[src/rtl/adc_pll_pkg.sv]
// Shared types and constants for the ADC PLL supervisor.
package adc_pll_pkg;

  typedef enum logic [2:0] {
    S_RESET     = 3'd0,
    S_WAIT_LOCK = 3'd1,
    S_STABLE    = 3'd2,
    S_RUN       = 3'd3,
    S_FAULT     = 3'd4
  } sup_state_t;

  localparam int unsigned RELOCK_CNT_W    = 8;
  localparam int unsigned GLITCH_FILT_CYC = 4;

  // Saturating increment for the relock event counter (sticks at all-ones).
  function automatic logic [RELOCK_CNT_W-1:0] sat_inc_relock(input logic [RELOCK_CNT_W-1:0] v);
    if (v == {RELOCK_CNT_W{1'b1}}) begin
      sat_inc_relock = v;
    end else begin
      sat_inc_relock = v + RELOCK_CNT_W'(1);
    end
  endfunction

endpackage

[src/rtl/adc_sync_2ff.sv]
// Two-flop synchroniser for an asynchronous status level; clears to 0 on reset.
module adc_sync_2ff (
  input  logic clk,
  input  logic rst_n,
  input  logic d,
  output logic q
);

  logic meta_q;
  logic sync_q;

  // Two back-to-back capture stages to resolve metastability
  always_ff @(posedge clk or negedge rst_n) begin
    if (!rst_n) begin
      meta_q <= 1'b0;
      sync_q <= 1'b0;
    end else begin
      meta_q <= d;
      sync_q <= meta_q;
    end
  end

  assign q = sync_q;

endmodule

[src/rtl/adc_pll_supervisor.sv]
// ADC PLL supervisor: sequences PLL reset, qualifies lock (timeout and
// stability window), releases the downstream reset, and counts relocks.
// Optional build macro ADC_PLL_SUP_GLITCH_FILTER_EN: require four
// consecutive low lock samples in RUN before declaring loss of lock.
module adc_pll_supervisor
  import adc_pll_pkg::*;
#(
  parameter int unsigned RST_PULSE_CYC    = 16,
  parameter int unsigned LOCK_TIMEOUT_CYC = 50000,
  parameter int unsigned LOCK_STABLE_CYC  = 1024,
  parameter int unsigned MAX_RETRIES      = 4,
  parameter int unsigned CNT_W            = 17
) (
  input  logic                    refclk,
  input  logic                    rst_n,
  input  logic                    pll_locked,
  input  logic                    force_relock,
  output logic                    pll_rst,
  output logic                    adc_rst_n,
  output logic                    ready,
  output logic                    fault,
  output logic [RELOCK_CNT_W-1:0] relock_count,
  output logic [2:0]              retry_count
);

  localparam logic [CNT_W-1:0] RST_LAST    = CNT_W'(RST_PULSE_CYC - 1);
  localparam logic [CNT_W-1:0] TIMEOUT_LAST = CNT_W'(LOCK_TIMEOUT_CYC - 1);
  localparam logic [CNT_W-1:0] STABLE_LAST = CNT_W'(LOCK_STABLE_CYC - 1);
  localparam logic [2:0]       RETRY_LIMIT = 3'(MAX_RETRIES);

  logic                    lk_s;
  logic                    run_loss_s;
  sup_state_t              state_q, state_d;
  logic [CNT_W-1:0]        cnt_q, cnt_d;
  logic [2:0]              retry_q, retry_d;
  logic [RELOCK_CNT_W-1:0] relock_q, relock_d;
  logic                    pll_rst_q, pll_rst_d;
  logic                    adc_rst_n_q, adc_rst_n_d;
  logic                    ready_q, ready_d;
  logic                    fault_q, fault_d;

  adc_sync_2ff u_lock_sync (
    .clk   (refclk),
    .rst_n (rst_n),
    .d     (pll_locked),
    .q     (lk_s)
  );

`ifdef ADC_PLL_SUP_GLITCH_FILTER_EN
  localparam logic [1:0] FILT_LAST = 2'(GLITCH_FILT_CYC - 1);
  logic [1:0] filt_q, filt_d;

  // Count consecutive low lock samples in RUN; loss only on the last one
  always_comb begin
    filt_d     = 2'd0;
    run_loss_s = 1'b0;
    if (state_q == S_RUN) begin
      if (lk_s) begin
        filt_d = 2'd0;
      end else if (filt_q == FILT_LAST) begin
        run_loss_s = 1'b1;
      end else begin
        filt_d = filt_q + 2'd1;
      end
    end else begin
      filt_d = 2'd0;
    end
  end

  // Glitch filter counter, held at zero outside RUN
  always_ff @(posedge refclk or negedge rst_n) begin
    if (!rst_n) begin
      filt_q <= 2'd0;
    end else begin
      filt_q <= filt_d;
    end
  end
`else
  // Any single low lock sample in RUN is a loss of lock
  always_comb begin
    run_loss_s = ~lk_s;
  end
`endif

  // Next-state, counter updates and output decode of the next state
  always_comb begin
    state_d  = state_q;
    cnt_d    = cnt_q;
    retry_d  = retry_q;
    relock_d = relock_q;
    if (force_relock) begin
      state_d = S_RESET;
      cnt_d   = '0;
      retry_d = 3'd0;
    end else begin
      case (state_q)
        S_RESET: begin
          if (cnt_q == RST_LAST) begin
            state_d = S_WAIT_LOCK;
            cnt_d   = '0;
          end else begin
            cnt_d = cnt_q + CNT_W'(1);
          end
        end
        S_WAIT_LOCK: begin
          // Lock has priority over a coincident timeout
          if (lk_s) begin
            state_d = S_STABLE;
            cnt_d   = '0;
          end else if (cnt_q == TIMEOUT_LAST) begin
            retry_d = retry_q + 3'd1;
            cnt_d   = '0;
            state_d = (retry_q == RETRY_LIMIT) ? S_FAULT : S_RESET;
          end else begin
            cnt_d = cnt_q + CNT_W'(1);
          end
        end
        S_STABLE: begin
          if (!lk_s) begin
            state_d = S_RESET;
            cnt_d   = '0;
          end else if (cnt_q == STABLE_LAST) begin
            state_d = S_RUN;
            cnt_d   = '0;
            retry_d = 3'd0;
          end else begin
            cnt_d = cnt_q + CNT_W'(1);
          end
        end
        S_RUN: begin
          if (run_loss_s) begin
            relock_d = sat_inc_relock(relock_q);
            state_d  = S_RESET;
            cnt_d    = '0;
          end else begin
            state_d = S_RUN;
          end
        end
        S_FAULT: begin
          state_d = S_FAULT;
        end
        default: begin
          state_d = S_RESET;
          cnt_d   = '0;
        end
      endcase
    end
    pll_rst_d   = (state_d == S_RESET) || (state_d == S_FAULT);
    adc_rst_n_d = (state_d == S_RUN);
    ready_d     = (state_d == S_RUN);
    fault_d     = (state_d == S_FAULT);
  end

  // FSM state, shared counter, event counters and registered outputs
  always_ff @(posedge refclk or negedge rst_n) begin
    if (!rst_n) begin
      state_q     <= S_RESET;
      cnt_q       <= '0;
      retry_q     <= 3'd0;
      relock_q    <= '0;
      pll_rst_q   <= 1'b1;
      adc_rst_n_q <= 1'b0;
      ready_q     <= 1'b0;
      fault_q     <= 1'b0;
    end else begin
      state_q     <= state_d;
      cnt_q       <= cnt_d;
      retry_q     <= retry_d;
      relock_q    <= relock_d;
      pll_rst_q   <= pll_rst_d;
      adc_rst_n_q <= adc_rst_n_d;
      ready_q     <= ready_d;
      fault_q     <= fault_d;
    end
  end

  assign pll_rst      = pll_rst_q;
  assign adc_rst_n    = adc_rst_n_q;
  assign ready        = ready_q;
  assign fault        = fault_q;
  assign relock_count = relock_q;
  assign retry_count  = retry_q;

endmodule

[config.mk]
export PLATFORM = asap7
export DESIGN_NAME = adc_pll_supervisor
export DESIGN_NICKNAME = d
export VERILOG_FILES = /design/src/rtl/adc_pll_pkg.sv /design/src/rtl/adc_sync_2ff.sv /design/src/rtl/adc_pll_supervisor.sv
export SDC_FILE = /design/constraint.sdc
export NUM_CORES = 1
export LEC_CHECK = 0
export ABC_AREA = 0
export ABC_CLOCK_PERIOD_IN_PS = 590
export CORE_AREA = 3 3 13.3 8.4
export CORNER = WC
export CTS_CLUSTER_DIAMETER = 40
export DETAILED_ROUTE_END_ITERATION = 6
export DIE_AREA = 0 0 16.3 11.4
export DONT_BUFFER_PORTS = 1
export GPL_TIMING_DRIVEN = 0
export PLACE_DENSITY = 0.72
export REMOVE_ABC_BUFFERS = 1
export SLEW_MARGIN = 10
export SYNTH_ARGS = -nofsm -noshare
export SYNTH_HDL_FRONTEND = slang
export SYNTH_SLANG_ARGS = --single-unit
[constraint.sdc]
# times in ps, capacitances in fF
create_clock -name refclk -period 590 [get_ports refclk]
set_clock_uncertainty 15 [all_clocks]
set_input_delay 147.5 -clock refclk [delete_from_list [all_inputs] [get_ports refclk]]
set_output_delay 147.5 -clock refclk [all_outputs]
set_load 2 [all_outputs]
==> results of run 1 <==
-- metrics by stage --
step                      cell area (sq um)  std cells  hold WS, ps  setup WS (ps)
after floorplan                       28.58        211        52.23          79.65
after global placement                29.68        249        52.83          43.09
after detailed placement              29.68        249        53.67          41.81
after CTS                             30.47        257        5.575          33.19
after global routing                  30.47        257        1.393          12.88
final                                 30.47        257        14.51          32.90
-- metal layers --
layer / track usage [%] / part of all wire [%] / vias up
M7: 0 / 0 / -
M6: 0 / 0 / 0
M5: 1.013 / 3.8 / 0
M4: 0.9424 / 8.0 / 16
M3: 5.564 / 49 / 74
M2: 6.104 / 39 / 939
M1: - / - / 660
-- path summary, 6_finish.rpt --
path / end / slack [ps]
worst max-delay path: cnt_q[16] / 33
worst min-delay path: pll_rst / 15
worst max register to register: cnt_q[16] / 33
worst min register to register: u_lock_sync.q / 45
max in group asynchronous: pll_rst / 506
min in group refclk: u_lock_sync.meta_q / 23
-- cells by family after synthesis --
group           count (synthesis)  synth area share, %
flops                          35                46.55
buf+inv                        37                8.645
xor+xnor                       11                6.189
simple gates                   81                27.88
compound gates                 26                10.59
other cells                     1               0.1535
-- flip-flops by register name, summed over array words and instances (netlist names) --
signal,cells
cnt_q,17
relock_count,8
retry_count,3
state_q,2
fault,1
pll_rst,1
ready,1
u_lock_sync.meta_q,1
u_lock_sync.q,1
-- worst register-to-register path, stage delays in order, from the launching register on --
cell and delay (ps):
DFFASRHQNx1 140, INVx4 35, OR4x1 73, AOI21x1 87, OR5x1 98, OR3x1 40, AND3x2 41
-- layout by cell type, fill, tap and decap left out, drive strengths merged, types with 7 or more instances in the layout --
cell type and count:
OAI21 13, NOR2 10, OR3 8, INV 23
TIEHI 35, AND2 10, NAND2 8, OR4 15
XNOR2 7, DFFASRHQN 35, BUF 8, AND3 15
-- power groups by stage --
stage                     combinational (W)  sequential (W)  clock (W)
final                            0.00000614       0.0000379  0.0000338
after CTS                        0.00000621       0.0000379  0.0000341
after detailed placement         0.00000618       0.0000391          0
after global routing             0.00000663       0.0000380  0.0000355
after global placement           0.00000613       0.0000390          0
after floorplan                  0.00000568       0.0000389          0
-- layout make-up --
type / count / share of cell area, %
inverters: 23 / 3.445
tie cells: 35 / 5.024
well taps: 38 / 3.636
clock buffers: 8 / 2.584
multi-input cells: 118 / 41.77
flip-flops and latches: 35 / 43.54
==> impl_metrics.prom, run 1 <==
# TYPE chip_impl_metric gauge
chip_impl_metric{name="ir_drop",unit="mV"} 1.236
chip_impl_metric{name="cts_made_buffers",unit=""} 5
chip_impl_info{name="worstSetupStartpointType",value="register"} 1
chip_impl_info{name="post_synth_main_area_contributors",value="DFFASRHQNx1 (47%), OR4x1 (5.4%), OAI21x1 (5.3%), XNOR2x2 (3.9%), AND3x1 (3.4%)"} 1
chip_impl_metric{name="die_y",unit="microns"} 11.40
chip_impl_info{name="critPathLaunch",value="fault"} 1
chip_impl_metric{name="timing.critical_path.fanout_max",unit=""} 15
chip_impl_metric{name="path_depth",unit=""} 6
chip_impl_info{name="cp-end-kind",value="register"} 1
chip_impl_metric{name="critPathBufInv",unit=""} 1
chip_impl_metric{name="r2r_cells",unit=""} 6
chip_impl_metric{name="start_util",unit="%"} 54.16
chip_impl_metric{name="combPwrFrac",unit="%"} 7.9
chip_impl_info{name="crit_chain",value="INVx4, OR4x1, AOI21x1, OR5x1, OR3x1, AND3x2"} 1
chip_impl_metric{name="layout-area-overhead-vs-synth",unit="%"} 6.905
chip_impl_metric{name="clk_latency",unit="ps"} 75
chip_impl_metric{name="syn-mean-instance-area",unit="sq um"} 0.1492
chip_impl_metric{name="maximum_capacitance_violations",unit=""} 0
chip_impl_metric{name="arrival",unit="ps"} 589
chip_impl_metric{name="power_frac_clock",unit="%"} 43.4
chip_impl_info{name="cpLargestDelayFamily",value="simple AND/OR/NAND/NOR gates"} 1
chip_impl_metric{name="routed_wirelength",unit="microns"} 425
chip_impl_metric{name="leakage",unit="nW"} 307.1
chip_impl_metric{name="wl_m3",unit="microns"} 208
chip_impl_metric{name="core_region_area",unit="sq um"} 52.63
chip_impl_metric{name="finalCoreUtilization",unit="%"} 57.89
chip_impl_metric{name="synth_area",unit="sq um"} 28.50
chip_impl_metric{name="insertedDiodeCount",unit=""} 0
chip_impl_metric{name="postSynthCellCount",unit=""} 191
chip_impl_metric{name="chip_width",unit="microns"} 16.30
chip_impl_info{name="synth-main-ff-cell",value="DFFASRHQNx1"} 1
chip_impl_metric{name="yosys.cell_types.count",unit=""} 32
chip_impl_metric{name="layout.nets",unit=""} 222
chip_impl_metric{name="pwrdens",unit="nW/um^2"} 2554
chip_impl_metric{name="clock_tree.buffer_depth",unit=""} 2
chip_impl_metric{name="required",unit="ps"} 622
chip_impl_metric{name="cts_resized",unit=""} 0
chip_impl_metric{name="vias",unit=""} 1689
chip_impl_metric{name="hold_viol",unit=""} 0
chip_impl_metric{name="drt_drc_violations_left",unit=""} 0
chip_impl_metric{name="cts.sinks",unit=""} 35
chip_impl_metric{name="sequential_cell_area",unit="sq um"} 13.27
chip_impl_metric{name="fp.dieArea",unit="sq um"} 185.8
chip_impl_info{name="min-delay-path-class",value="in2async"} 1
chip_impl_metric{name="multi_input_area",unit="sq um"} 12.73
chip_impl_metric{name="critical-path-max-stage-delay",unit="ps"} 140
chip_impl_metric{name="proportion_of_synthesized_chip_area_in_sequential_cells",unit="%"} 46.55
chip_impl_metric{name="sequentialPowerShare",unit="%"} 48.7
chip_impl_metric{name="finalMaxSlewViolations",unit=""} 0
chip_impl_metric{name="relSlewSlack",unit="%"} 46.37
chip_impl_metric{name="viasPerCell",unit=""} 6.572
chip_impl_metric{name="synthDominantCellAreaShare",unit="%"} 46.55
chip_impl_info{name="status",value="complete, no violations"} 1
chip_impl_metric{name="floorplan.rows",unit=""} 19
chip_impl_metric{name="power.net_switching",unit="W"} 0.00002203
chip_impl_info{name="post-synth-top-count-cell",value="DFFASRHQNx1"} 1
chip_impl_metric{name="nFillCells",unit=""} 260
chip_impl_metric{name="hpwl",unit="microns"} 324.7
chip_impl_metric{name="fmaxAchievable",unit="MHz"} 1795
chip_impl_metric{name="post-cts-setup-buffer-count",unit=""} 0
chip_impl_metric{name="final_layout_size_suffix_gt1_share",unit="%"} 22.83
chip_impl_metric{name="grtUsageTotal",unit="%"} 2.807
chip_impl_metric{name="io_buffers",unit=""} 0
chip_impl_info{name="clockRootBuffer",value="BUFx2"} 1
chip_impl_metric{name="route.detailed.wl_per_inst",unit="microns"} 1.654
chip_impl_metric{name="switching_share",unit="%"} 28.31
chip_impl_metric{name="post_route_setup_tns",unit="ps"} 0
chip_impl_info{name="unrepaired_setup_endpoints_after_global_routing",value="no"} 1
chip_impl_metric{name="remaining_antenna_violation_count_after_routing",unit=""} 0
chip_impl_metric{name="grt-ovfl-total",unit=""} 0
chip_impl_info{name="critical_path.reg2reg.startpoint",value="fault"} 1
chip_impl_metric{name="postCtsHoldBufs",unit=""} 0
chip_impl_metric{name="postSynthRegisterBits",unit=""} 35
chip_impl_metric{name="fin_crit_sh",unit="%"} 94.42
chip_impl_metric{name="grt_max_degree",unit=""} 36
chip_impl_metric{name="grt_pass1_vias",unit=""} 1576
chip_impl_metric{name="async_flop_share",unit="%"} 100.0
chip_impl_metric{name="drt-initial-drc-count",unit=""} 13
chip_impl_metric{name="wirelength_m2",unit="microns"} 166
chip_impl_info{name="yosys-top-cells-count",value="DFFASRHQNx1 (35), INVx1 (22), OR4x1 (15)"} 1
chip_impl_metric{name="routabilityCongestion",unit=""} 0.4892
chip_impl_metric{name="m4_wire_len",unit="microns"} 34
chip_impl_metric{name="timing_worst_slew_pin_value",unit="ps"} 171.6
chip_impl_metric{name="floorplan.io_pins",unit=""} 19
chip_impl_info{name="tritoncts",value="done"} 1
chip_impl_metric{name="finalSetupViolations",unit=""} 0
chip_impl_metric{name="total_power",unit="W"} 0.00007781
chip_impl_metric{name="finalCriticalPeriod",unit="ps"} 557.1
chip_impl_metric{name="internal_power",unit="W"} 0.00005548
chip_impl_metric{name="path_clk_slew",unit="ps"} 47
chip_impl_metric{name="synth.yosys.warnings",unit=""} 1
chip_impl_metric{name="first_pass_iters",unit=""} 4
chip_impl_info{name="synth_area_leader_cell",value="DFFASRHQNx1"} 1
chip_impl_info{name="crit_type",value="reg2reg"} 1
chip_impl_metric{name="grt_first_pass_wirelength",unit="microns"} 717
chip_impl_info{name="slowest_stage",value="DFFASRHQNx1"} 1
chip_impl_metric{name="htree_num_levels",unit=""} 2
No activity file was read; power rests on OpenSTA's default activity.
==> run 2, diff against run 1 <==
--- a/config.mk
+++ b/config.mk
@@ -5,13 +5,13 @@
 export SDC_FILE = /design/constraint.sdc
 export NUM_CORES = 1
 export LEC_CHECK = 0
-export ABC_AREA = 0
+export ABC_AREA = 1
 export ABC_CLOCK_PERIOD_IN_PS = 590
-export CORE_AREA = 3 3 13.3 8.4
+export CORE_AREA = 3 3 14.1 8.8
 export CORNER = WC
 export CTS_CLUSTER_DIAMETER = 40
 export DETAILED_ROUTE_END_ITERATION = 6
-export DIE_AREA = 0 0 16.3 11.4
+export DIE_AREA = 0 0 17.1 11.8
 export DONT_BUFFER_PORTS = 1
 export GPL_TIMING_DRIVEN = 0
 export PLACE_DENSITY = 0.72
==> run 2 against run 1 <==
First-iteration DRC count increased by 92%. Synthesized cell count rose by 23%. Final cell count rose by 24%. Critical endpoint is now cnt_q[3].
==> impl_metrics.prom, run 2 <==
# TYPE chip_impl_metric gauge
chip_impl_metric{name="hold_viol",unit=""} 0
chip_impl_metric{name="largest_register_ff_count",unit=""} 17
chip_impl_metric{name="path_clk_slew",unit="ps"} 36
chip_impl_info{name="post_synth_main_area_contributors",value="DFFASRHQNx1 (40%), NAND2x1 (8.7%), XOR2x2 (7.3%), NOR2x1 (6.9%), OAI21x1 (6.0%)"} 1
chip_impl_metric{name="maximum_capacitance_violations",unit=""} 0
chip_impl_info{name="synth_area_leader_cell",value="DFFASRHQNx1"} 1
chip_impl_metric{name="viasPerCell",unit=""} 6.217
chip_impl_metric{name="cts_resized",unit=""} 0
chip_impl_metric{name="grtUsageTotal",unit="%"} 3.284
chip_impl_metric{name="postSynthRegisterBits",unit=""} 35
chip_impl_metric{name="chip_width",unit="microns"} 17.10
chip_impl_metric{name="grt_pass1_vias",unit=""} 1879
chip_impl_metric{name="timing_worst_slew_pin_value",unit="ps"} 124.7
chip_impl_info{name="synth-main-ff-cell",value="DFFASRHQNx1"} 1
chip_impl_metric{name="post_route_setup_tns",unit="ps"} 0
chip_impl_metric{name="pwrdens",unit="nW/um^2"} 2715
chip_impl_metric{name="finalCriticalPeriod",unit="ps"} 514.4
chip_impl_metric{name="finalSetupViolations",unit=""} 0
chip_impl_info{name="post-synth-top-count-cell",value="INVx1"} 1
chip_impl_info{name="most_used_cells_in_the_layout_excluding_fill_and_tap_cells",value="INVx1 (36), DFFASRHQNx1 (35), TIEHIx1 (35)"} 1
chip_impl_metric{name="relSlewSlack",unit="%"} 61.02
chip_impl_metric{name="r2r_cells",unit=""} 9
chip_impl_metric{name="layout.nets",unit=""} 281
chip_impl_metric{name="postSynthCellCount",unit=""} 235
chip_impl_info{name="clockRootBuffer",value="BUFx4"} 1
chip_impl_metric{name="drt_drc_violations_left",unit=""} 0
chip_impl_metric{name="cts_made_buffers",unit=""} 5
chip_impl_metric{name="stdcell_count",unit=""} 318
chip_impl_info{name="registers.top_by_ff_count",value="cnt_q"} 1
chip_impl_metric{name="insertedDiodeCount",unit=""} 0
chip_impl_metric{name="syn-mean-instance-area",unit="sq um"} 0.1410
chip_impl_metric{name="layout-area-overhead-vs-synth",unit="%"} 11.05
chip_impl_metric{name="finalCoreUtilization",unit="%"} 61.54
chip_impl_metric{name="post-cts-setup-buffer-count",unit=""} 0
chip_impl_metric{name="required",unit="ps"} 646
chip_impl_info{name="status",value="complete, no violations"} 1
chip_impl_info{name="slowest_stage",value="DFFASRHQNx1"} 1
chip_impl_metric{name="place_inst",unit=""} 310
chip_impl_metric{name="io_buffers",unit=""} 0
chip_impl_metric{name="start_util",unit="%"} 55.42
chip_impl_metric{name="finalMaxSlewViolations",unit=""} 0
chip_impl_metric{name="leakage",unit="nW"} 381.7
chip_impl_info{name="cp-end-kind",value="register"} 1
chip_impl_info{name="min-delay-path-class",value="in2async"} 1
chip_impl_metric{name="vias",unit=""} 1977
chip_impl_info{name="cell_mode_on_critical_path",value="NOR2x2"} 1
chip_impl_info{name="worstSetupStartpointType",value="register"} 1
chip_impl_metric{name="synthDominantCellAreaShare",unit="%"} 40.05
chip_impl_metric{name="ir_drop",unit="mV"} 1.997
chip_impl_metric{name="total_power",unit="W"} 0.00009987
chip_impl_metric{name="first_pass_iters",unit=""} 3
chip_impl_info{name="cpLargestDelayFamily",value="flip-flops"} 1
chip_impl_metric{name="fp.dieArea",unit="sq um"} 201.8
chip_impl_metric{name="drt-initial-drc-count",unit=""} 25
chip_impl_metric{name="async_flop_share",unit="%"} 100.0
chip_impl_metric{name="htree_num_levels",unit=""} 2
chip_impl_metric{name="die_y",unit="microns"} 11.80
chip_impl_info{name="crit_type",value="reg2reg"} 1
chip_impl_metric{name="grt_max_degree",unit=""} 36
chip_impl_metric{name="synth_area",unit="sq um"} 33.13
chip_impl_info{name="tritoncts",value="done"} 1
chip_impl_metric{name="critPathBufInv",unit=""} 3
chip_impl_info{name="yosys-top-cells-count",value="INVx1 (36), DFFASRHQNx1 (35), NAND2x1 (33)"} 1
chip_impl_info{name="final_common_cell",value="INVx1"} 1
chip_impl_metric{name="r2r_setup_slack",unit="ps"} 76
chip_impl_metric{name="yosys.cell_types.count",unit=""} 27
chip_impl_metric{name="cts.sinks",unit=""} 35
chip_impl_metric{name="clk_latency",unit="ps"} 81
chip_impl_metric{name="arrival",unit="ps"} 570
chip_impl_metric{name="fin_crit_sh",unit="%"} 87.19
chip_impl_metric{name="grt-ovfl-total",unit=""} 0
chip_impl_metric{name="proportion_of_synthesized_chip_area_in_sequential_cells",unit="%"} 40.05
chip_impl_info{name="worstReg2RegEnd",value="cnt_q[3]"} 1
chip_impl_metric{name="floorplan.rows",unit=""} 20
chip_impl_metric{name="fmaxAchievable",unit="MHz"} 1944
chip_impl_metric{name="clock_tree.buffer_depth",unit=""} 2
chip_impl_info{name="critical_path.reg2reg.startpoint",value="state_q[1]"} 1
chip_impl_metric{name="critical-path-max-stage-delay",unit="ps"} 134
chip_impl_metric{name="route.detailed.wl_per_inst",unit="microns"} 1.642
chip_impl_metric{name="timing.critical_path.fanout_max",unit=""} 10
chip_impl_metric{name="floorplan.io_pins",unit=""} 19
chip_impl_metric{name="remaining_antenna_violation_count_after_routing",unit=""} 0
chip_impl_metric{name="grt_first_pass_wirelength",unit="microns"} 884
chip_impl_metric{name="routabilityCongestion",unit=""} 0.5308
chip_impl_metric{name="postCtsHoldBufs",unit=""} 0
chip_impl_metric{name="hpwl",unit="microns"} 420.9
chip_impl_metric{name="core_region_area",unit="sq um"} 59.78
chip_impl_metric{name="routed_wirelength",unit="microns"} 522
chip_impl_metric{name="synth.yosys.warnings",unit=""} 1
chip_impl_info{name="crit_chain",value="NOR2x2, NAND2x2, NOR2x2, OAI21x1, INVx5, AOI21x1, BUFx3, BUFx6f, NOR2x2"} 1
chip_impl_info{name="unrepaired_setup_endpoints_after_global_routing",value="no"} 1
chip_impl_metric{name="final_layout_size_suffix_gt1_share",unit="%"} 20.86
## run 2: worst register-to-register path, stage delays in order, from the launching register on
cell and delay, ps:
DFFASRHQNx1 134, NOR2x2 36, NAND2x2 27, NOR2x2 26, OAI21x1 64, INVx5 46, AOI21x1 52, BUFx3 52
BUFx6f 38, NOR2x2 17
## run 2: cell families (layout without fill, tap and decap cells)
logic type | Yosys count | count (layout) | share of synthesized area (%)
AOI/OAI and AO/OA | 32 | 32 | 10.92
DFF | 35 | 35 | 40.05
other | 1 | 35 | 0.1320
buffers and inverters | 40 | 49 | 5.942
and+or+nand+nor | 110 | 110 | 34.73
xor gates and xnor gates | 17 | 17 | 8.231
## run 2: layout make-up
cell class,instances,area (sq um)
clock buffers,7,0.7873
clock inverters,1,0.08748
fillers,313,22.99
inverters,38,1.750
multi-input cells,159,17.85
flip-flops and latches,35,13.27
well taps,40,1.166
tie cells,35,1.531
repair buffers,3,0.3499
## run 2: where the power goes
part / leakage [nW] / switching, W / total (W) / internal [W]
clock: 14.9 / 0.0000186 / 0.0000380 / 0.0000195
sequential: 73.6 / 0.00000363 / 0.0000436 / 0.0000399
combinational: 293 / 0.00000997 / 0.0000182 / 0.00000796
total: 382 / 0.0000322 / 0.0000999 / 0.0000673
## run 2: worst max-delay path by stage
stage | depth (start not counted) | slack, ps | start | to
2_1_floorplan | 7 | 77 | state_q[1] | cnt_q[14]
3_5_place_dp | 9 | 84 | state_q[1] | cnt_q[3]
5_1_grt | 9 | 56 | state_q[1] | cnt_q[3]
3_3_place_gp | 7 | 28 | state_q[1] | cnt_q[2]
6_report | 9 | 76 | state_q[1] | cnt_q[3]
4_1_cts | 9 | 78 | state_q[1] | cnt_q[3]
## run 2: routing by layer
metal | track usage, % | vias to the layer above | routed length [microns]
M2 | 7.010 | 1093 | 205
M7 | 0 | - | 0
M4 | 1.678 | 16 | 57
M1 | - | 778 | -
M5 | 1.108 | 0 | 14
M3 | 6.232 | 90 | 245
M6 | 0 | 0 | 0
## run 2: per-stage QoR
step	setup WS, ps	hold slack (ps)	area, sq um
detailed placement	83.96	55.67	35.91
floorplan	77.37	52.23	34.39
CTS	77.57	5.497	36.79
global route	56.37	5.228	36.79
finish	75.58	12.40	36.79
global placement	27.90	52.31	35.56
==> run 3, diff against run 2 <==
--- a/config.mk
+++ b/config.mk
@@ -15,7 +15,6 @@
 export DONT_BUFFER_PORTS = 1
 export GPL_TIMING_DRIVEN = 0
 export PLACE_DENSITY = 0.72
-export REMOVE_ABC_BUFFERS = 1
 export SLEW_MARGIN = 10
 export SYNTH_ARGS = -nofsm -noshare
 export SYNTH_HDL_FRONTEND = slang
==> run 3 against run 2 <==
Clock power increased by 5.8%. First-iteration DRC count up 80%. Final area shrank 0.16%. Global-route usage barely moved. Hold slack improved by 0.92 ps. Worst setup slack improved by 29 ps. Final cell count fell by 0.31%. Maximum frequency is 5.9% higher. Sequential power hardly changed. Non-clock buffer count fell by 1. Clock-buffer cell count stayed put. Largest power group unchanged. Highest routed layer unchanged.
==> impl_metrics.prom, run 3 (synthesized netlist as in run 2, its figures left out) <==
# TYPE chip_impl_metric gauge
chip_impl_metric{name="finalCriticalPeriod",unit="ps"} 485.9
chip_impl_metric{name="arrival",unit="ps"} 522
chip_impl_info{name="cell_mode_on_critical_path",value="NOR2x2"} 1
chip_impl_metric{name="drt_drc_violations_left",unit=""} 0
chip_impl_metric{name="viasPerCell",unit=""} 6.262
chip_impl_metric{name="chip_width",unit="microns"} 17.10
chip_impl_metric{name="cts_made_buffers",unit=""} 5
chip_impl_metric{name="clock_tree.buffer_depth",unit=""} 2
chip_impl_metric{name="combPwrFrac",unit="%"} 17.7
chip_impl_metric{name="cts.sinks",unit=""} 35
chip_impl_metric{name="die_y",unit="microns"} 11.80
chip_impl_metric{name="grt_max_degree",unit=""} 36
chip_impl_metric{name="io_buffers",unit=""} 0
chip_impl_metric{name="switching_share",unit="%"} 31.89
chip_impl_metric{name="postCtsHoldBufs",unit=""} 0
chip_impl_metric{name="power_frac_clock",unit="%"} 39.4
chip_impl_metric{name="relSlewSlack",unit="%"} 59.69
chip_impl_metric{name="required",unit="ps"} 626
chip_impl_info{name="unrepaired_setup_endpoints_after_global_routing",value="no"} 1
chip_impl_metric{name="timing.critical_path.fanout_max",unit=""} 10
chip_impl_info{name="slowest_stage",value="DFFASRHQNx1"} 1
chip_impl_metric{name="fin_crit_sh",unit="%"} 82.35
chip_impl_metric{name="core_region_area",unit="sq um"} 59.78
chip_impl_metric{name="ir_drop",unit="mV"} 2.075
chip_impl_info{name="crit_type",value="reg2reg"} 1
chip_impl_metric{name="remaining_antenna_violation_count_after_routing",unit=""} 0
chip_impl_metric{name="nFillCells",unit=""} 326
chip_impl_metric{name="internal_power",unit="W"} 0.00006919
chip_impl_metric{name="pwrdens",unit="nW/um^2"} 2781
chip_impl_metric{name="finalSetupViolations",unit=""} 0
chip_impl_metric{name="detailed_place.area",unit="sq um"} 35.78
chip_impl_info{name="registers.top_by_ff_count",value="cnt_q"} 1
chip_impl_metric{name="largest_register_ff_count",unit=""} 17
chip_impl_metric{name="worst_slack",unit="ps"} 104.1
chip_impl_info{name="cpLargestDelayFamily",value="simple AND/OR/NAND/NOR gates"} 1
chip_impl_metric{name="layout-area-overhead-vs-synth",unit="%"} 10.87
chip_impl_info{name="clockRootBuffer",value="BUFx4"} 1
chip_impl_metric{name="critPathBufInv",unit=""} 1
chip_impl_info{name="critical_path.reg2reg.startpoint",value="state_q[0]"} 1
chip_impl_metric{name="stdcell_count",unit=""} 317
chip_impl_metric{name="multi_input_area",unit="sq um"} 17.85
chip_impl_metric{name="post_route_setup_tns",unit="ps"} 0
chip_impl_metric{name="grtUsageTotal",unit="%"} 3.331
chip_impl_metric{name="start_util",unit="%"} 55.42
chip_impl_metric{name="final_design_area_no_fill",unit="sq um"} 36.73
chip_impl_metric{name="vias",unit=""} 1985
chip_impl_metric{name="fmaxAchievable",unit="MHz"} 2058
chip_impl_metric{name="finalMaxSlewViolations",unit=""} 0
chip_impl_metric{name="hold_viol",unit=""} 0
chip_impl_metric{name="clk_latency",unit="ps"} 80
chip_impl_metric{name="place_inst",unit=""} 309
chip_impl_metric{name="routabilityCongestion",unit=""} 0.5315
chip_impl_metric{name="fp.dieArea",unit="sq um"} 201.8
chip_impl_info{name="most_used_cells_in_the_layout_excluding_fill_and_tap_cells",value="INVx1 (36), DFFASRHQNx1 (35), TIEHIx1 (35)"} 1
chip_impl_info{name="min-delay-path-class",value="in2async"} 1
chip_impl_metric{name="grt_pass1_vias",unit=""} 1877
chip_impl_metric{name="cts_resized",unit=""} 0
chip_impl_metric{name="grt_first_pass_wirelength",unit="microns"} 886
chip_impl_metric{name="path_clk_slew",unit="ps"} 33
chip_impl_metric{name="floorplan.rows",unit=""} 20
chip_impl_info{name="cp-end-kind",value="register"} 1
chip_impl_metric{name="sequentialPowerShare",unit="%"} 42.9
chip_impl_metric{name="grt-ovfl-total",unit=""} 0
chip_impl_info{name="critPathLaunch",value="state_q[0]"} 1
chip_impl_info{name="worstSetupStartpointType",value="register"} 1
chip_impl_metric{name="route.detailed.wl_per_inst",unit="microns"} 1.672
chip_impl_info{name="final_common_cell",value="INVx1"} 1
chip_impl_metric{name="pre_cts_slack",unit="ps"} 104.3
chip_impl_metric{name="floorplan.io_pins",unit=""} 19
chip_impl_info{name="tritoncts",value="done"} 1
chip_impl_metric{name="post-cts-setup-buffer-count",unit=""} 0
chip_impl_metric{name="final_layout_size_suffix_gt1_share",unit="%"} 20.58
chip_impl_metric{name="htree_num_levels",unit=""} 2
chip_impl_metric{name="routed_wirelength",unit="microns"} 530
chip_impl_metric{name="insertedDiodeCount",unit=""} 0
chip_impl_metric{name="leakage",unit="nW"} 382.1
chip_impl_metric{name="critical-path-max-stage-delay",unit="ps"} 129
chip_impl_metric{name="maximum_capacitance_violations",unit=""} 0
chip_impl_metric{name="drt-initial-drc-count",unit=""} 45
chip_impl_metric{name="layout.nets",unit=""} 280
chip_impl_metric{name="power.net_switching",unit="W"} 0.00003257
chip_impl_metric{name="first_pass_iters",unit=""} 4
chip_impl_info{name="crit_chain",value="NOR2x2, NAND2x2, NOR2x2, OAI21x1, INVx5, OR2x2, XOR2x2, NOR2x2"} 1
chip_impl_info{name="status",value="complete, no violations"} 1
chip_impl_metric{name="sequential_cell_area",unit="sq um"} 13.27
chip_impl_metric{name="hpwl",unit="microns"} 424.2
chip_impl_metric{name="timing_worst_slew_pin_value",unit="ps"} 129.0
[run 3: cell count changes in the layout (fill, tap and decap cells not counted), sizes merged]
cell	change
BUF	-1
[run 3: final cells by class]
cell class                 instances  share of cell area (%)
buffer                             2                  0.5955
clock buffer                       7                   2.342
clock inverter                     1                  0.2382
inverter                          38                   4.764
multi-input combinational        159                   48.59
sequential                        35                   36.13
tap                               40                   3.176
tie                               35                   4.168
[run 3: per-layer routing]
layer  GRT usage, %  share of wire (%)  routed length [microns]  vias to the layer above
M4            1.414                7.7                       41                       15
M5            1.148                2.6                       14                        0
M1                -                  -                        -                      776
M6                0                  0                        0                        0
M3            6.383                 48                      257                       71
M2            7.271                 41                      216                     1123
M7                0                  0                        0                        -
[run 3: power groups by stage]
stage          logic [W]  clock network [W]  registers [W]
2_1_floorplan  0.0000169                  0      0.0000445
3_3_place_gp   0.0000179                  0      0.0000446
3_5_place_dp   0.0000181                  0      0.0000448
4_1_cts        0.0000182          0.0000409      0.0000438
5_1_grt        0.0000191          0.0000428      0.0000440
6_report       0.0000181          0.0000402      0.0000438
[run 3: final timing paths]
path                                           end  slack [ps]  depth (start not counted)
worst min-delay path                       pll_rst          13                          0
worst max register to register            cnt_q[8]         104                          8
worst min register to register       u_lock_sync.q          54                          1
min in group refclk             u_lock_sync.meta_q          22                          0
worst max-delay path                      cnt_q[8]         104                          8
max in group asynchronous                  pll_rst         512                          0
[run 3: metrics by stage]
stage / utilization [%] / power [W] / hold slack, ps
after floorplan: - / 0.00006140 / 52.23
after global placement: 59.85 / 0.00006251 / 52.65
after detailed placement: 59.85 / 0.00006291 / 54.90
after CTS: 61.44 / 0.0001028 / 6.468
after global routing: 61.44 / 0.0001058 / 1.845
final: 61.44 / 0.0001021 / 13.32
